<file path="src/rtl/eth_spi_pkg.sv">
// Shared constants and types for the Ethernet SPI responder.
//   SPI_BYTE_BITS     : bits per SPI byte
//   FILL_BYTE_DEFAULT : byte sent on MISO when the host has nothing queued
//   spi_state_t       : frame state (IDLE, ACTIVE)
package eth_spi_pkg;

    localparam int         SPI_BYTE_BITS     = 8;
    localparam logic [7:0] FILL_BYTE_DEFAULT = 8'hFF;

    typedef enum logic {
        IDLE   = 1'b0,
        ACTIVE = 1'b1
    } spi_state_t;

endpackage

</file>
<file path="src/rtl/spi_sync_edge.sv">
// Multi-flop synchroniser for one asynchronous SPI pin, followed by a
// single edge-detect register.
//   clk_in, rst_n : system clock, synchronous active-low reset
//   din           : asynchronous pin
//   level         : synchronised level
//   rise / fall   : single-cycle edge pulses, derived from the synchronised
//                   level and the edge-detect register
// Reset loads every flop with RESET_VAL, so an idle bus produces no edge
// when reset is released.
module spi_sync_edge #(
    parameter int   SYNC_STAGES = 2,
    parameter logic RESET_VAL   = 1'b0
) (
    input  logic clk_in,
    input  logic rst_n,
    input  logic din,
    output logic level,
    output logic rise,
    output logic fall
);

    logic [SYNC_STAGES-1:0] sync_q;
    logic                   prev_q;

    always_ff @(posedge clk_in) begin
        if (!rst_n) begin
            sync_q <= {SYNC_STAGES{RESET_VAL}};
            prev_q <= RESET_VAL;
        end else begin
            sync_q <= {sync_q[SYNC_STAGES-2:0], din};
            prev_q <= sync_q[SYNC_STAGES-1];
        end
    end

    assign level = sync_q[SYNC_STAGES-1];
    assign rise  =  level & ~prev_q;
    assign fall  = ~level &  prev_q;

endmodule

</file>
<file path="src/rtl/eth_spi_responder.sv">
// SPI mode-0 responder standing in for the Ethernet controller.
// Oversamples eth_sck/eth_cs/eth_mosi on clk_in, deserialises MOSI into
// bytes and serialises a host-supplied response stream onto MISO.
//   clk_in, rst_n      : system clock, synchronous active-low reset
//   eth_sck/cs/mosi    : asynchronous SPI inputs (cs active-low)
//   eth_miso           : serial response, idles high
//   rx_data, rx_valid  : last received byte, one-cycle update pulse
//   tx_data, tx_load   : host response byte, accepted when tx_ready=1
//   tx_ready           : one-byte response buffer is empty
//   frame_start/end    : one-cycle pulses on cs fall / rise
//   byte_count         : complete bytes in the current/last frame (saturates)
//   underrun           : sticky, FILL_BYTE was sent since frame_start
module eth_spi_responder
    import eth_spi_pkg::*;
#(
    parameter int         SYNC_STAGES = 2,
    parameter logic [7:0] FILL_BYTE   = FILL_BYTE_DEFAULT,
    parameter int         CNT_W       = 16
) (
    input  logic             clk_in,
    input  logic             rst_n,
    input  logic             eth_sck,
    input  logic             eth_cs,
    input  logic             eth_mosi,
    output logic             eth_miso,
    output logic [7:0]       rx_data,
    output logic             rx_valid,
    input  logic [7:0]       tx_data,
    input  logic             tx_load,
    output logic             tx_ready,
    output logic             frame_start,
    output logic             frame_end,
    output logic [CNT_W-1:0] byte_count,
    output logic             underrun
);

    localparam logic [2:0] LAST_BIT = 3'(SPI_BYTE_BITS - 1);

    // ---------------- input synchronisers ----------------
    logic sck_lvl_unused, sck_rise, sck_fall;
    logic cs_lvl_unused, cs_rise, cs_fall;
    logic mosi_s, mosi_rise_unused, mosi_fall_unused;

    spi_sync_edge #(.SYNC_STAGES(SYNC_STAGES), .RESET_VAL(1'b0)) u_sck (
        .clk_in(clk_in), .rst_n(rst_n), .din(eth_sck),
        .level(sck_lvl_unused), .rise(sck_rise), .fall(sck_fall)
    );

    spi_sync_edge #(.SYNC_STAGES(SYNC_STAGES), .RESET_VAL(1'b1)) u_cs (
        .clk_in(clk_in), .rst_n(rst_n), .din(eth_cs),
        .level(cs_lvl_unused), .rise(cs_rise), .fall(cs_fall)
    );

    // Same depth as the sck path, so mosi_s is aligned with sck_rise.
    spi_sync_edge #(.SYNC_STAGES(SYNC_STAGES), .RESET_VAL(1'b0)) u_mosi (
        .clk_in(clk_in), .rst_n(rst_n), .din(eth_mosi),
        .level(mosi_s), .rise(mosi_rise_unused), .fall(mosi_fall_unused)
    );

    // ---------------- frame state machine ----------------
    spi_state_t state, state_d;
    logic       do_start, do_end, do_sample, do_shift;

    always_ff @(posedge clk_in) begin
        if (!rst_n) state <= IDLE;
        else        state <= state_d;
    end

    // A cs edge wins over an sck edge in the same cycle; sck is ignored in IDLE.
    always_comb begin
        state_d   = state;
        do_start  = 1'b0;
        do_end    = 1'b0;
        do_sample = 1'b0;
        do_shift  = 1'b0;
        case (state)
            IDLE: begin
                if (cs_fall) begin
                    state_d  = ACTIVE;
                    do_start = 1'b1;
                end
            end
            ACTIVE: begin
                if (cs_rise) begin
                    state_d = IDLE;
                    do_end  = 1'b1;
                end else if (sck_rise) begin
                    do_sample = 1'b1;
                end else if (sck_fall) begin
                    do_shift = 1'b1;
                end
            end
            default: state_d = IDLE;
        endcase
    end

    // ---------------- datapath ----------------
    logic [2:0] bit_cnt;
    logic [6:0] shift_in;     // first seven bits of the byte in flight
    logic [6:0] shift_out;    // bits still to go after the one on MISO
    logic       reload_pend;
    logic       buf_full;
    logic [7:0] buf_data;
    logic       do_load;
    logic [7:0] next_byte;

    assign do_load   = do_start | (do_shift & reload_pend);
    assign next_byte = buf_full ? buf_data : FILL_BYTE;
    assign tx_ready  = ~buf_full;

    always_ff @(posedge clk_in) begin
        if (!rst_n) begin
            eth_miso    <= 1'b1;
            rx_data     <= '0;
            rx_valid    <= 1'b0;
            frame_start <= 1'b0;
            frame_end   <= 1'b0;
            byte_count  <= '0;
            underrun    <= 1'b0;
            bit_cnt     <= '0;
            shift_in    <= '0;
            shift_out   <= '0;
            reload_pend <= 1'b0;
            buf_full    <= 1'b0;
            buf_data    <= '0;
        end else begin
            rx_valid    <= 1'b0;
            frame_start <= 1'b0;
            frame_end   <= 1'b0;

            if (do_load) begin
                shift_out <= next_byte[6:0];
                eth_miso  <= next_byte[7];
            end

            if (do_start) begin
                frame_start <= 1'b1;
                byte_count  <= '0;
                bit_cnt     <= '0;
                reload_pend <= 1'b0;
                underrun    <= ~buf_full;
            end else if (do_load && !buf_full) begin
                underrun <= 1'b1;
            end

            if (do_shift) begin
                if (reload_pend) begin
                    reload_pend <= 1'b0;
                end else begin
                    shift_out <= {shift_out[5:0], 1'b0};
                    eth_miso  <= shift_out[6];
                end
            end

            if (do_sample) begin
                shift_in <= {shift_in[5:0], mosi_s};
                bit_cnt  <= bit_cnt + 3'd1;
                if (bit_cnt == LAST_BIT) begin
                    rx_data     <= {shift_in, mosi_s};
                    rx_valid    <= 1'b1;
                    reload_pend <= 1'b1;
                    if (byte_count != {CNT_W{1'b1}})
                        byte_count <= byte_count + 1'b1;
                end
            end

            // Partial byte is simply dropped: bit_cnt is cleared at next start.
            if (do_end) begin
                frame_end <= 1'b1;
                eth_miso  <= 1'b1;
            end

            // The buffer drains only when full and accepts only when empty,
            // so a same-cycle load during a drain is refused.
            if (tx_load && !buf_full) begin
                buf_full <= 1'b1;
                buf_data <= tx_data;
            end else if (do_load && buf_full) begin
                buf_full <= 1'b0;
            end
        end
    end

endmodule

</file>
<file path="config.mk">
export PLATFORM = ihp-sg13g2
export DESIGN_NAME = eth_spi_responder
export DESIGN_NICKNAME = d
export VERILOG_FILES = /design/src/rtl/eth_spi_pkg.sv /design/src/rtl/spi_sync_edge.sv /design/src/rtl/eth_spi_responder.sv
export SDC_FILE = /design/constraint.sdc
export NUM_CORES = 1
export LEC_CHECK = 0
export BUFFER_PORTS_ARGS = -buffer_cell sg13g2_buf_4
export CAP_MARGIN = 20
export CORE_ASPECT_RATIO = 1.75
export CORE_MARGIN = 25
export CORE_UTILIZATION = 45
export CTS_CLUSTER_DIAMETER = 60
export DETAILED_ROUTE_END_ITERATION = 7
export GPL_ROUTABILITY_DRIVEN = 0
export PLACE_DENSITY = 0.69
export SLEW_MARGIN = 15
export SYNTH_ARGS = -nofsm -noshare
export SYNTH_HDL_FRONTEND = slang
export SYNTH_HIERARCHICAL = 1
export SYNTH_SLANG_ARGS = --single-unit
</file>
<file path="constraint.sdc">
create_clock -name clk_in -period 1.2 [get_ports clk_in]
set_input_delay 0.12 -clock clk_in [delete_from_list [all_inputs] [get_ports clk_in]]
set_output_delay 0.12 -clock clk_in [all_outputs]
set_load 0.02 [all_outputs]
</file>
<file path="ihp-sg13g2_excerpts/config.mk">
# Some lines of ihp-sg13g2/config.mk
# The design's config.mk overrides what is set with ?=.
export DONT_USE_CELLS += \
sg13g2_lgcp_1 \
sg13g2_sighold \
sg13g2_slgcp_1 \
sg13g2_dfrbp_2
export CORE_MARGIN ?= 17.5
export PLACE_DENSITY ?= 0.65
export MIN_ROUTING_LAYER    ?= Metal2
export MAX_ROUTING_LAYER    ?= Metal5
</file>
<file path="ihp-sg13g2_excerpts/tech.lef">
# Some lines of ihp-sg13g2/lef/sg13g2_tech.lef
LAYER Metal1
  TYPE ROUTING ;
  DIRECTION HORIZONTAL ;
  PITCH 0.42 ;
  WIDTH 0.16 ;
END Metal1
LAYER Metal2
  TYPE ROUTING ;
  DIRECTION VERTICAL ;
  PITCH 0.48 ;
  WIDTH 0.20 ;
END Metal2
LAYER Metal3
  TYPE ROUTING ;
  DIRECTION HORIZONTAL ;
  PITCH 0.42 ;
  WIDTH 0.20 ;
END Metal3
LAYER Metal4
  TYPE ROUTING ;
  DIRECTION VERTICAL ;
  PITCH 0.48 ;
  WIDTH 0.20 ;
END Metal4
LAYER Metal5
  TYPE ROUTING ;
  DIRECTION HORIZONTAL ;
  PITCH 0.42 ;
  WIDTH 0.20 ;
END Metal5
# Some lines of ihp-sg13g2/lef/sg13g2_stdcell.lef
SITE CoreSite
  CLASS CORE ;
  SIZE 0.48 BY 3.78 ;
END CoreSite
</file>
<file path="ihp-sg13g2_excerpts/setRC.tcl">
# Some lines of ihp-sg13g2/setRC.tcl
# kohm/um and pF/um, for estimates until the routed wires are extracted.
set_layer_rc -layer Metal2 -resistance 2.53519E-03 -capacitance 1.69121E-04
set_layer_rc -layer Metal3 -resistance 1.54329E-03 -capacitance 1.82832E-04
set_layer_rc -layer Metal4 -resistance 6.31424E-04 -capacitance 1.66454E-04
set_layer_rc -layer Metal5 -resistance 6.84051E-04 -capacitance 8.57431E-05
set_wire_rc -signal -resistance 2.07259E-03 -capacitance 1.73072E-04
set_wire_rc -clock -resistance 2.48603E-03 -capacitance 1.44812E-04
</file>
<file path="ihp-sg13g2_excerpts/cells.lib">
/* Parts of the Liberty data used for synthesis and timing (excerpt, values as in the source). It
   holds, for a selection of cell families, the type with the most total area after synthesis (run
   1). Some cells of the worst setup path after synthesis (run 1) are included. Delay tables are
   given for some arcs of that path, cut to the rows and columns near its slews and loads. The other
   tables are samples, cut to their first index points. Other cells, attributes and tables are
   omitted. */
/* ihp-sg13g2/lib/sg13g2_stdcell_typ_1p20V_25C.lib */
library (sg13g2_stdcell_typ_1p20V_25C) {
  delay_model : table_lookup;
  capacitive_load_unit (1,pf);
  leakage_power_unit : "1pW";
  time_unit : "1ns";
  voltage_unit : "1V";
  nom_temperature : 25;
  nom_voltage : 1.2;
  operating_conditions (sg13g2_stdcell_typ_1p20V_25C) {
    process : 1;
    temperature : 25;
    voltage : 1.2;
  }
  lu_table_template (TIMING_DELAY_7x7ds1) {
    variable_1 : input_net_transition;
    variable_2 : total_output_net_capacitance;
  }
  power_lut_template (passive_POWER_7x1ds1) {
    variable_1 : input_transition_time;
  }
  cell (sg13g2_a21oi_1) {
    area : 9.072;
    cell_leakage_power : 114.477;
    pin (Y) {
      direction : "output";
      function : "!((A1*A2)+B1)";
      max_capacitance : 0.3;
    }
    pin (A1) {
      direction : "input";
      capacitance : 0.00301392;
    }
    pin (A2) {
      direction : "input";
      capacitance : 0.00304949;
    }
    pin (B1) {
      direction : "input";
      capacitance : 0.00287829;
    }
  }
  cell (sg13g2_buf_2) {
    area : 9.072;
    pin (X) {
      direction : "output";
      function : "A";
      max_capacitance : 0.6;
      timing () {
        related_pin : "A";
        timing_sense : positive_unate;
        timing_type : combinational;
        cell_fall (TIMING_DELAY_7x7ds1) {
          index_1 ("0.0186, 0.0966");
          index_2 ("0.001, 0.0468");
          values ( \
            "0.0610477, 0.122568", \
            "0.0973287, 0.160149" \
          );
        }
      }
    }
    pin (A) {
      direction : "input";
      capacitance : 0.00261926;
    }
  }
  cell (sg13g2_dfrbpq_1) {
    area : 48.9888;
    cell_leakage_power : 510.516;
    pin (Q) {
      direction : "output";
      function : "IQ";
      max_capacitance : 0.3;
      timing () {
        related_pin : "CLK";
        timing_sense : non_unate;
        timing_type : rising_edge;
        cell_rise (TIMING_DELAY_7x7ds1) {
          index_1 ("0.0186, 0.0966");
          index_2 ("0.001, 0.0234");
          values ( \
            "0.156312, 0.221556", \
            "0.193883, 0.259702" \
          );
        }
      }
    }
    pin (CLK) {
      direction : "input";
      capacitance : 0.00276968;
      internal_power () {
        rise_power (passive_POWER_7x1ds1) {
          index_1 ("0.0186, 0.0966");
          values ( \
            "0.0110468, 0.0106605" \
          );
        }
      }
    }
    pin (D) {
      direction : "input";
      capacitance : 0.00141962;
    }
    pin (RESET_B) {
      direction : "input";
      capacitance : 0.00508666;
    }
    ff (IQ,IQN) {
      clear : "RESET_B'";
      clocked_on : "CLK";
      next_state : "D";
    }
  }
  cell (sg13g2_nand2_1) {
    area : 7.2576;
    cell_leakage_power : 81.2456;
    pin (Y) {
      direction : "output";
      function : "!(A*B)";
      max_capacitance : 0.3;
    }
    pin (A) {
      direction : "input";
      capacitance : 0.00288593;
    }
    pin (B) {
      direction : "input";
      capacitance : 0.00297812;
    }
  }
  cell (sg13g2_nor3_1) {
    area : 9.072;
    pin (Y) {
      direction : "output";
      function : "!(A+B+C)";
      max_capacitance : 0.3;
      timing () {
        related_pin : "C";
        timing_sense : negative_unate;
        timing_type : combinational;
        cell_fall (TIMING_DELAY_7x7ds1) {
          index_1 ("0.0186, 0.0966, 0.174");
          index_2 ("0.001, 0.0234");
          values ( \
            "0.0238641, 0.073307", \
            "0.0474234, 0.119443", \
            "0.0598103, 0.153787" \
          );
        }
      }
    }
    pin (A) {
      direction : "input";
      capacitance : 0.00301098;
    }
    pin (B) {
      direction : "input";
      capacitance : 0.00302226;
    }
    pin (C) {
      direction : "input";
      capacitance : 0.00289876;
    }
  }
  cell (sg13g2_or2_1) {
    area : 9.072;
    pin (X) {
      direction : "output";
      function : "(A+B)";
      max_capacitance : 0.3;
      timing () {
        related_pin : "B";
        timing_sense : positive_unate;
        timing_type : combinational;
        cell_fall (TIMING_DELAY_7x7ds1) {
          index_1 ("0.0186, 0.0966");
          index_2 ("0.001, 0.0234");
          values ( \
            "0.0860163, 0.150795", \
            "0.117977, 0.183621" \
          );
        }
      }
    }
    pin (A) {
      direction : "input";
      capacitance : 0.00246875;
    }
    pin (B) {
      direction : "input";
      capacitance : 0.00229712;
    }
  }
}
</file>
# The excerpt's cells in the synthesized netlist (run 1)
# synth_cells_by_type
lib_cell	count	area_um2
dfrbpq_1	66	3233.3
nand2_1	48	348.4
a21oi_1	30	272.2
nor3_1	9	81.6
buf_2	5	45.4
or2_1	4	36.3
types not in the excerpt (26)	167	1712.8
total	329	5729.8

# Worst setup path after synthesis (run 1), arc by arc
# No wires, ideal clock.
# synth_path_start
path_kind	register to register
launch_clock_arrival_ns	0.0000
# synth_path_arcs
lib_cell	arc	edge_in_out	in_slew_ns	load_cap_pF	cell_delay_ns	out_arrival_ns
dfrbpq_1	CLK to Q	rise to rise	0.0000	0.0111	0.1767	0.1767
nor2b_2	B_N to Y	rise to rise	0.0559	0.0116	0.1280	0.3047
nand4_1	D to Y	rise to fall	0.0677	0.0026	0.1119	0.4166
buf_2	A to X	fall to fall	0.0742	0.0218	0.1153	0.5319
or2_1	B to X	fall to fall	0.0472	0.0036	0.1051	0.6370
buf_4	A to X	fall to fall	0.0300	0.0185	0.0801	0.7172
buf_4	A to X	fall to fall	0.0295	0.0290	0.0871	0.8042
nor4_1	A to Y	fall to rise	0.0370	0.0030	0.1454	0.9496
nor3_1	C to Y	rise to fall	0.1178	0.0014	0.0523	1.0020
# synth_capture
t_arrival_ns	1.0020
required_time_ns	1.0739
slack_ns	0.0719

==> impl_metrics.csv, run 1 <==
group,metric,value,unit
layout,regArea,3180,um^2
clocking,cts_sinks,65,
floorplanning,dieArea,26700,um^2
placed_design,dpl_cell_area,6960,um^2
route,ant_nets,0,
floorplanning,rows,38,
sta,period_minus_slack,1190,ps
clocking,cts_root_buf,"buf_8",
sta,hold_slack,12.6,ps
placed_design,dp_hpwl,8060,um
min_path,min_from,"rst_n",
clocking,clockBufferDepth,2,
layout,drive_above_1_share,17.5,%
global_routing,grt_usage,5.86,%
setup_path,cpMaxStageDelayCell,"nor4_1",
synth,syn_inst,325,
layout,area_growth,42.2,%
min_path,worstHoldPathType,"input port to register",
sta,hold_violations,0,
synth,ys_warn_count,6,
clocking,clock_latency,290,ps
sta,setup_ws,5.13,ps
setup_path,r2r_slack,5,ps
layout,finalInstanceArea,8030,um^2
min_path,min_to,"bit_cnt[2]",
clocking,tritoncts,"built",
sta,rsz0062_at_grt,"true",
setup_path,crit_arrival,1370,ps
setup_path,endpoint_kind,"register",
placed_design,io_buffers,43,
global_routing,grt_max_degree,17,
power,seq_power_share,49.7,%
route,firstDrtPassIters,4,
floorplanning,core_region_area,12100,um^2
power,internal-power,5.10,mW
power,clockPowerShare,46.9,%
placed_design,place_ws,29.7,ps
global_routing,overflow,0,
sta,tns,0,ps
layout,nets,509,
sta,skew,5.16,ps
power,share_comb_of_total_power,3.4,%
power,p_sw,921,uW
setup_path,max_stage_delay,310,ps
layout,fillers,613,
setup_path,critPathMaxFanout,4,
power,finalPower,6.02,mW
power,ir_drop,0.00597,V
setup_path,crit_type,"register to register",
setup_path,start_kind,"register",
clocking,clk_pin_slew,30,ps
setup_path,cp.required,1370,ps
route,routed_via_density,5.23,
layout,fin_util,66.6,%
route,drc_errors,0,
floorplanning,taps,0,
sta,relSlewSlack,87.4,%
sta,setup_viol,0,
sta,worst_pin_slew,317,ps
layout,antenna-diode-count,0,
power,pwr_density_cell,750,nW/um^2
floorplanning,io_pins,44,
setup_path,reg2regPathDepth,6,
setup_path,r2r-start,"u_sck/sync_q[1]",
floorplanning,die_x,135,um
min_path,hold_depth,2,
layout,fin_cells,508,
route,drt_iter0_drc,141,
synth,syn_avg_cell_area,17.4,um^2
floorplanning,die_height,198,um
run_status,outcome,"finished, violations left",
global_routing,grt_pass1_vias,2718,
placed_design,placedCellCount,462,
global_routing,grt_pass1_wl,17100,um
power,p_leak,306,nW
route,wl,10500,um
synth,netlist_area,5650,um^2
route,routedWlPerCell,20.7,um
global_routing,grt_antenna_before_repair,0,
run,drv_cap,0,
sta,drv_fanout,1,
route,vias,2655,
layout,multi_input_area,2190,um^2
setup_path,cp_cell_sequence,"nor2b_2 > buf_1 > nand2_1 > nor4_1 > nand3_1 > mux2_1",
clocking,htreeDepth,4,
sta,drv_slew,0,
clocking,numCtsBuffers,17,
sta,clock.fmax,0.837,GHz
floorplanning,start_util,46.8,%
run_status,violations,"fanout limit",
sta,fin_crit_sh,99.6,%
setup_path,reg2reg_to,"byte_count[11]",
power,p_sw_share,15.3,%
worst max-delay path by stage:
stage / from / endpoint / cells after the start
2_1_floorplan: u_sck/sync_q[1] / byte_count[7] / 8
3_3_place_gp: u_sck/sync_q[1] / rx_data[5] / 7
3_5_place_dp: u_sck/sync_q[1] / rx_data[5] / 7
4_1_cts: u_sck/sync_q[1] / byte_count[1] / 7
5_1_grt: u_cs/sync_q[1] / byte_count[1] / 7
6_report: u_sck/sync_q[1] / byte_count[11] / 6
sequential cells by signal (all words and copies together) (netlist names):
| register | flops |
|---|---|
| buf_data | 8 |
| underrun | 1 |
| rx_data | 8 |
| u_sck/sync_q | 2 |
| eth_miso | 1 |
| bit_cnt | 3 |
| frame_end | 1 |
| shift_out | 7 |
| reload_pend | 1 |
| u_mosi/sync_q | 2 |
| buf_full | 1 |
| state | 1 |
| rx_valid | 1 |
| byte_count | 16 |
| shift_in | 7 |
| u_cs/sync_q | 2 |
| u_cs/prev_q | 1 |
| frame_start | 1 |
| u_sck/prev_q | 1 |
power by group through the flow:
stage / clock network, mW / logic [mW] / registers (mW)
after global routing: 2.97 / 0.233 / 2.99
after detailed placement: 0 / 0.182 / 3.02
after global placement: 0 / 0.178 / 3.01
after floorplan: 0 / 0.113 / 3.01
after CTS: 2.87 / 0.203 / 2.99
final: 2.82 / 0.207 / 2.99
routing by layer:
| metal | global-route usage (%) | routed length (um) | vias to the layer above |
|---|---|---|---|
| Metal5 | 0 | 0 | - |
| Metal4 | 0 | 349 | 0 |
| Metal3 | 8.16 | 3960 | 52 |
| Metal2 | 16.1 | 6190 | 1156 |
| Metal1 | - | - | 1447 |
worst max-delay path, delay by kind of cell, from the launching register on:
| kind | cells | cell delay [ps] |
|---|---|---|
| and+or+nand+nor | 4 | 660 |
| muxes | 1 | 160 |
| DFF | 1 | 180 |
| buffers and inverters | 1 | 90 |
cells in the final DEF (no fill, tap or decap), types with 4 or more instances in the layout:
cell and count:
dfrbpq_1 65, tiehi 65, nand2_1 47, buf_4 46, buf_1 42, inv_1 33
a21oi_1 29, o21ai_1 21, and2_1 20, buf_16 16, nor2_1 14, mux2_1 14
dlygate4sd3_1 10, nand4_1 9, nor3_1 9, nand2b_1 8, nand3_1 7, buf_2 7
a221oi_1 6, nor4_1 5, nor2b_2 4
area by class of cell:
class / instances / area share, %
Inverter: 19 / 1.31
Sequential cell: 65 / 39.7
Multi-Input combinational cell: 220 / 27.3
Tie cell: 65 / 5.87
Clock inverter: 15 / 1.02
Clock buffer: 17 / 9.33
Timing Repair Buffer: 107 / 15.5
timing repair:
item,4_1_cts,5_1_grt
hold endpoints to repair,10,0
hold buffers,10,0
pin swaps,0,4
setup buffers,0,4
resized for setup,1,8
endpoints found under the setup margin,4,24
Note: power is estimated with default switching activity, not from simulation.
==> run 2, diff against run 1 <==
==> constraint.sdc (replaced) <==
create_clock -name clk_in -period 1 [get_ports clk_in]
set_input_delay 0.1 -clock clk_in [delete_from_list [all_inputs] [get_ports clk_in]]
set_output_delay 0.1 -clock clk_in [all_outputs]
set_load 0.02 [all_outputs]
==> run 2 against run 1 <==
Compared with the run above:
- setup slack worse by 180 ps
- sequential power rose by 20%
- global-route usage increased by 0.19 points
- sequential share of layout area down 1.9 points
- register-to-register slack got worse by 180 ps
- critical path type unchanged
- power increased by 20%
- critical endpoint is now shift_out[1]
- clock skew hardly changed
- non-clock buffer count is 32 higher
- the flow finishes with violations (fanout limit, setup timing)
==> impl_metrics.csv, run 2 (synthesis results as in run 1) <==
group,metric,value,unit
global_routing,grt_antenna_before_repair,0,
sta,setup_viol,46,
sta,fin_crit_sh,118,%
global_routing,grt_pass1_wl,17800,um
setup_path,cpMaxStageDelayCell,"o21ai_1",
route,ant_nets,0,
layout,fin_cells,540,
clocking,tritoncts,"built",
layout,layout_common_cells,"tiehi (65), buf_1 (61), dfrbpq_1 (52), buf_4 (50), nand2_1 (47)",
placed_design,io_buffers,43,
sta,period_minus_slack,1180,ps
setup_path,critPathTopFamily,"compound AO/OA/AOI/OAI gates",
route,vias,2840,
global_routing,grt_max_degree,17,
setup_path,crit_cells,7,
power,pwr_density_cell,854,nW/um^2
placed_design,dp_hpwl,8340,um
clocking,clk_pin_slew,30,ps
floorplanning,core_region_area,12100,um^2
sta,worst_pin_slew,222,ps
global_routing,overflow,0,
placed_design,placedCellCount,483,
global_routing,grt_usage,6.04,%
floorplanning,die_x,135,um
floorplanning,dieArea,26700,um^2
clocking,clockBufferDepth,2,
floorplanning,io_pins,44,
power,finalPower,7.25,mW
setup_path,crit_type,"register to register",
sta,tns,-5290,ps
clocking,htreeDepth,4,
power,p_leak,286,nW
clocking,numCtsBuffers,17,
floorplanning,die_height,198,um
setup_path,crit_arrival,1330,ps
clocking,clock_latency,290,ps
layout,fin_util,70.4,%
sta,skew,4.98,ps
run_status,violations,"fanout limit, setup timing",
layout,nets,541,
sta,hold_violations,0,
run_status,outcome,"finished, violations left",
clocking,cts_sinks,65,
setup_path,endpoint_kind,"register",
setup_path,critPathMaxFanout,8,
sta,drv_slew,0,
route,firstDrtPassIters,4,
route,drt_iter0_drc,161,
layout,area_growth,50.4,%
layout,largest_reg_flops,16,
floorplanning,rows,38,
sta,rsz0062_at_grt,"true",
run,drv_cap,0,
min_path,hold_depth,5,
layout,final_common_cell,"tiehi",
sta,setup_ws,-177,ps
sta,hold_slack,205,ps
route,wl,11100,um
min_path,worstHoldPathType,"input port to register",
route,drc_errors,0,
setup_path,reg2regPathDepth,7,
setup_path,cp_num_buf_inv,2,
layout,antenna-diode-count,0,
floorplanning,taps,0,
setup_path,cp.required,1150,ps
layout,reg.largest.list,"byte_count: 16 flops, buf_data: 8 flops, rx_data: 8 flops",
layout,fillers,569,
layout,top_register,"byte_count",
power,ir_drop,0.0104,V
global_routing,grt_pass1_vias,2821,
floorplanning,start_util,46.8,%
setup_path,cp_cell_sequence,"nor2b_2 > buf_2 > nand2b_1 > o21ai_1 > buf_8 > mux2_1 > o21ai_1",
setup_path,start_kind,"register",
route,routedWlPerCell,20.5,um
layout,drive_above_1_share,23.1,%
setup_path,crit_top_cell,"o21ai_1",
sta,drv_fanout,1,
clocking,cts_root_buf,"buf_8",
setup_path,max_stage_delay,180,ps
sta,relSlewSlack,91.2,%
sta,clock.fmax,0.850,GHz
route,routed_via_density,5.26,
==> run 2: cell count changes in the layout (fill, tap and decap cells not counted), moves of 2 or more <==
cell and change:
a21oi_1 -5, a21oi_2 +5, buf_1 +19, buf_2 +4, buf_4 +4, buf_8 +2
dfrbpq_1 -13, dfrbpq_2 +13, dlygate4sd3_1 +2, nor3_1 -3, nor3_2 +3, nor4_1 -3
nor4_2 +3
==> run 2: area by class of cell <==
cell class	instances	area (um^2)	share of cell area [%]
Timing Repair Buffer	139	1600	18.9
Multi-Input combinational cell	220	2280	26.8
Sequential cell	65	3210	37.8
Inverter	19	105	1.24
Clock buffer	17	749	8.82
Tie cell	65	472	5.55
Clock inverter	15	81.6	0.961
==> run 2: path summary, 6_finish.rpt <==
kind	start	to	slack, ps
worst max-delay path	u_sck/sync_q[1]	shift_out[1]	-180
worst min-delay path	tx_load	buf_full	200
worst max register to register	u_sck/sync_q[1]	shift_out[1]	-180
worst min register to register	u_mosi/sync_q[0]	u_mosi/sync_q[1]	260
==> run 2: tightest hold or removal path, cell delays in order <==
cell and delay, ps:
buf_4 60, nor2b_1 70, inv_1 80, o21ai_1 80
and2_1 80
==> run 2: where the power goes <==
part,switching (mW),internal (mW)
clock,0.949,2.43
sequential,0.0174,3.57
combinational,0.142,0.135
==> run 2: timing repair <==
item                                   4_1_cts  5_1_grt
hold buffers                                12        0
setup buffers                               12        3
setup endpoints to repair                   43       46
gates resized for setup                     19        8
pin swaps                                   13        8
gates cloned                                 0        0
endpoints found under the hold margin       12        0
==> run 2: per-layer routing <==
metal	vias to the layer above	global-route usage (%)	routed length, um
Metal5	-	0	0
Metal2	1251	16.8	6620
Metal3	75	8.14	4050
Metal1	1514	-	-
Metal4	0	0.137	407
==> run 2: metrics by stage <==
| step | instance area, um^2 | setup slack (ps) |
|---|---|---|
| 4_1_cts | 8440 | -141 |
| 6_report | 8500 | -177 |
| 5_1_grt | 8500 | -213 |
| 3_5_place_dp | 7200 | -149 |
| 2_1_floorplan | 6160 | -74.8 |
| 3_3_place_gp | 7200 | -105 |
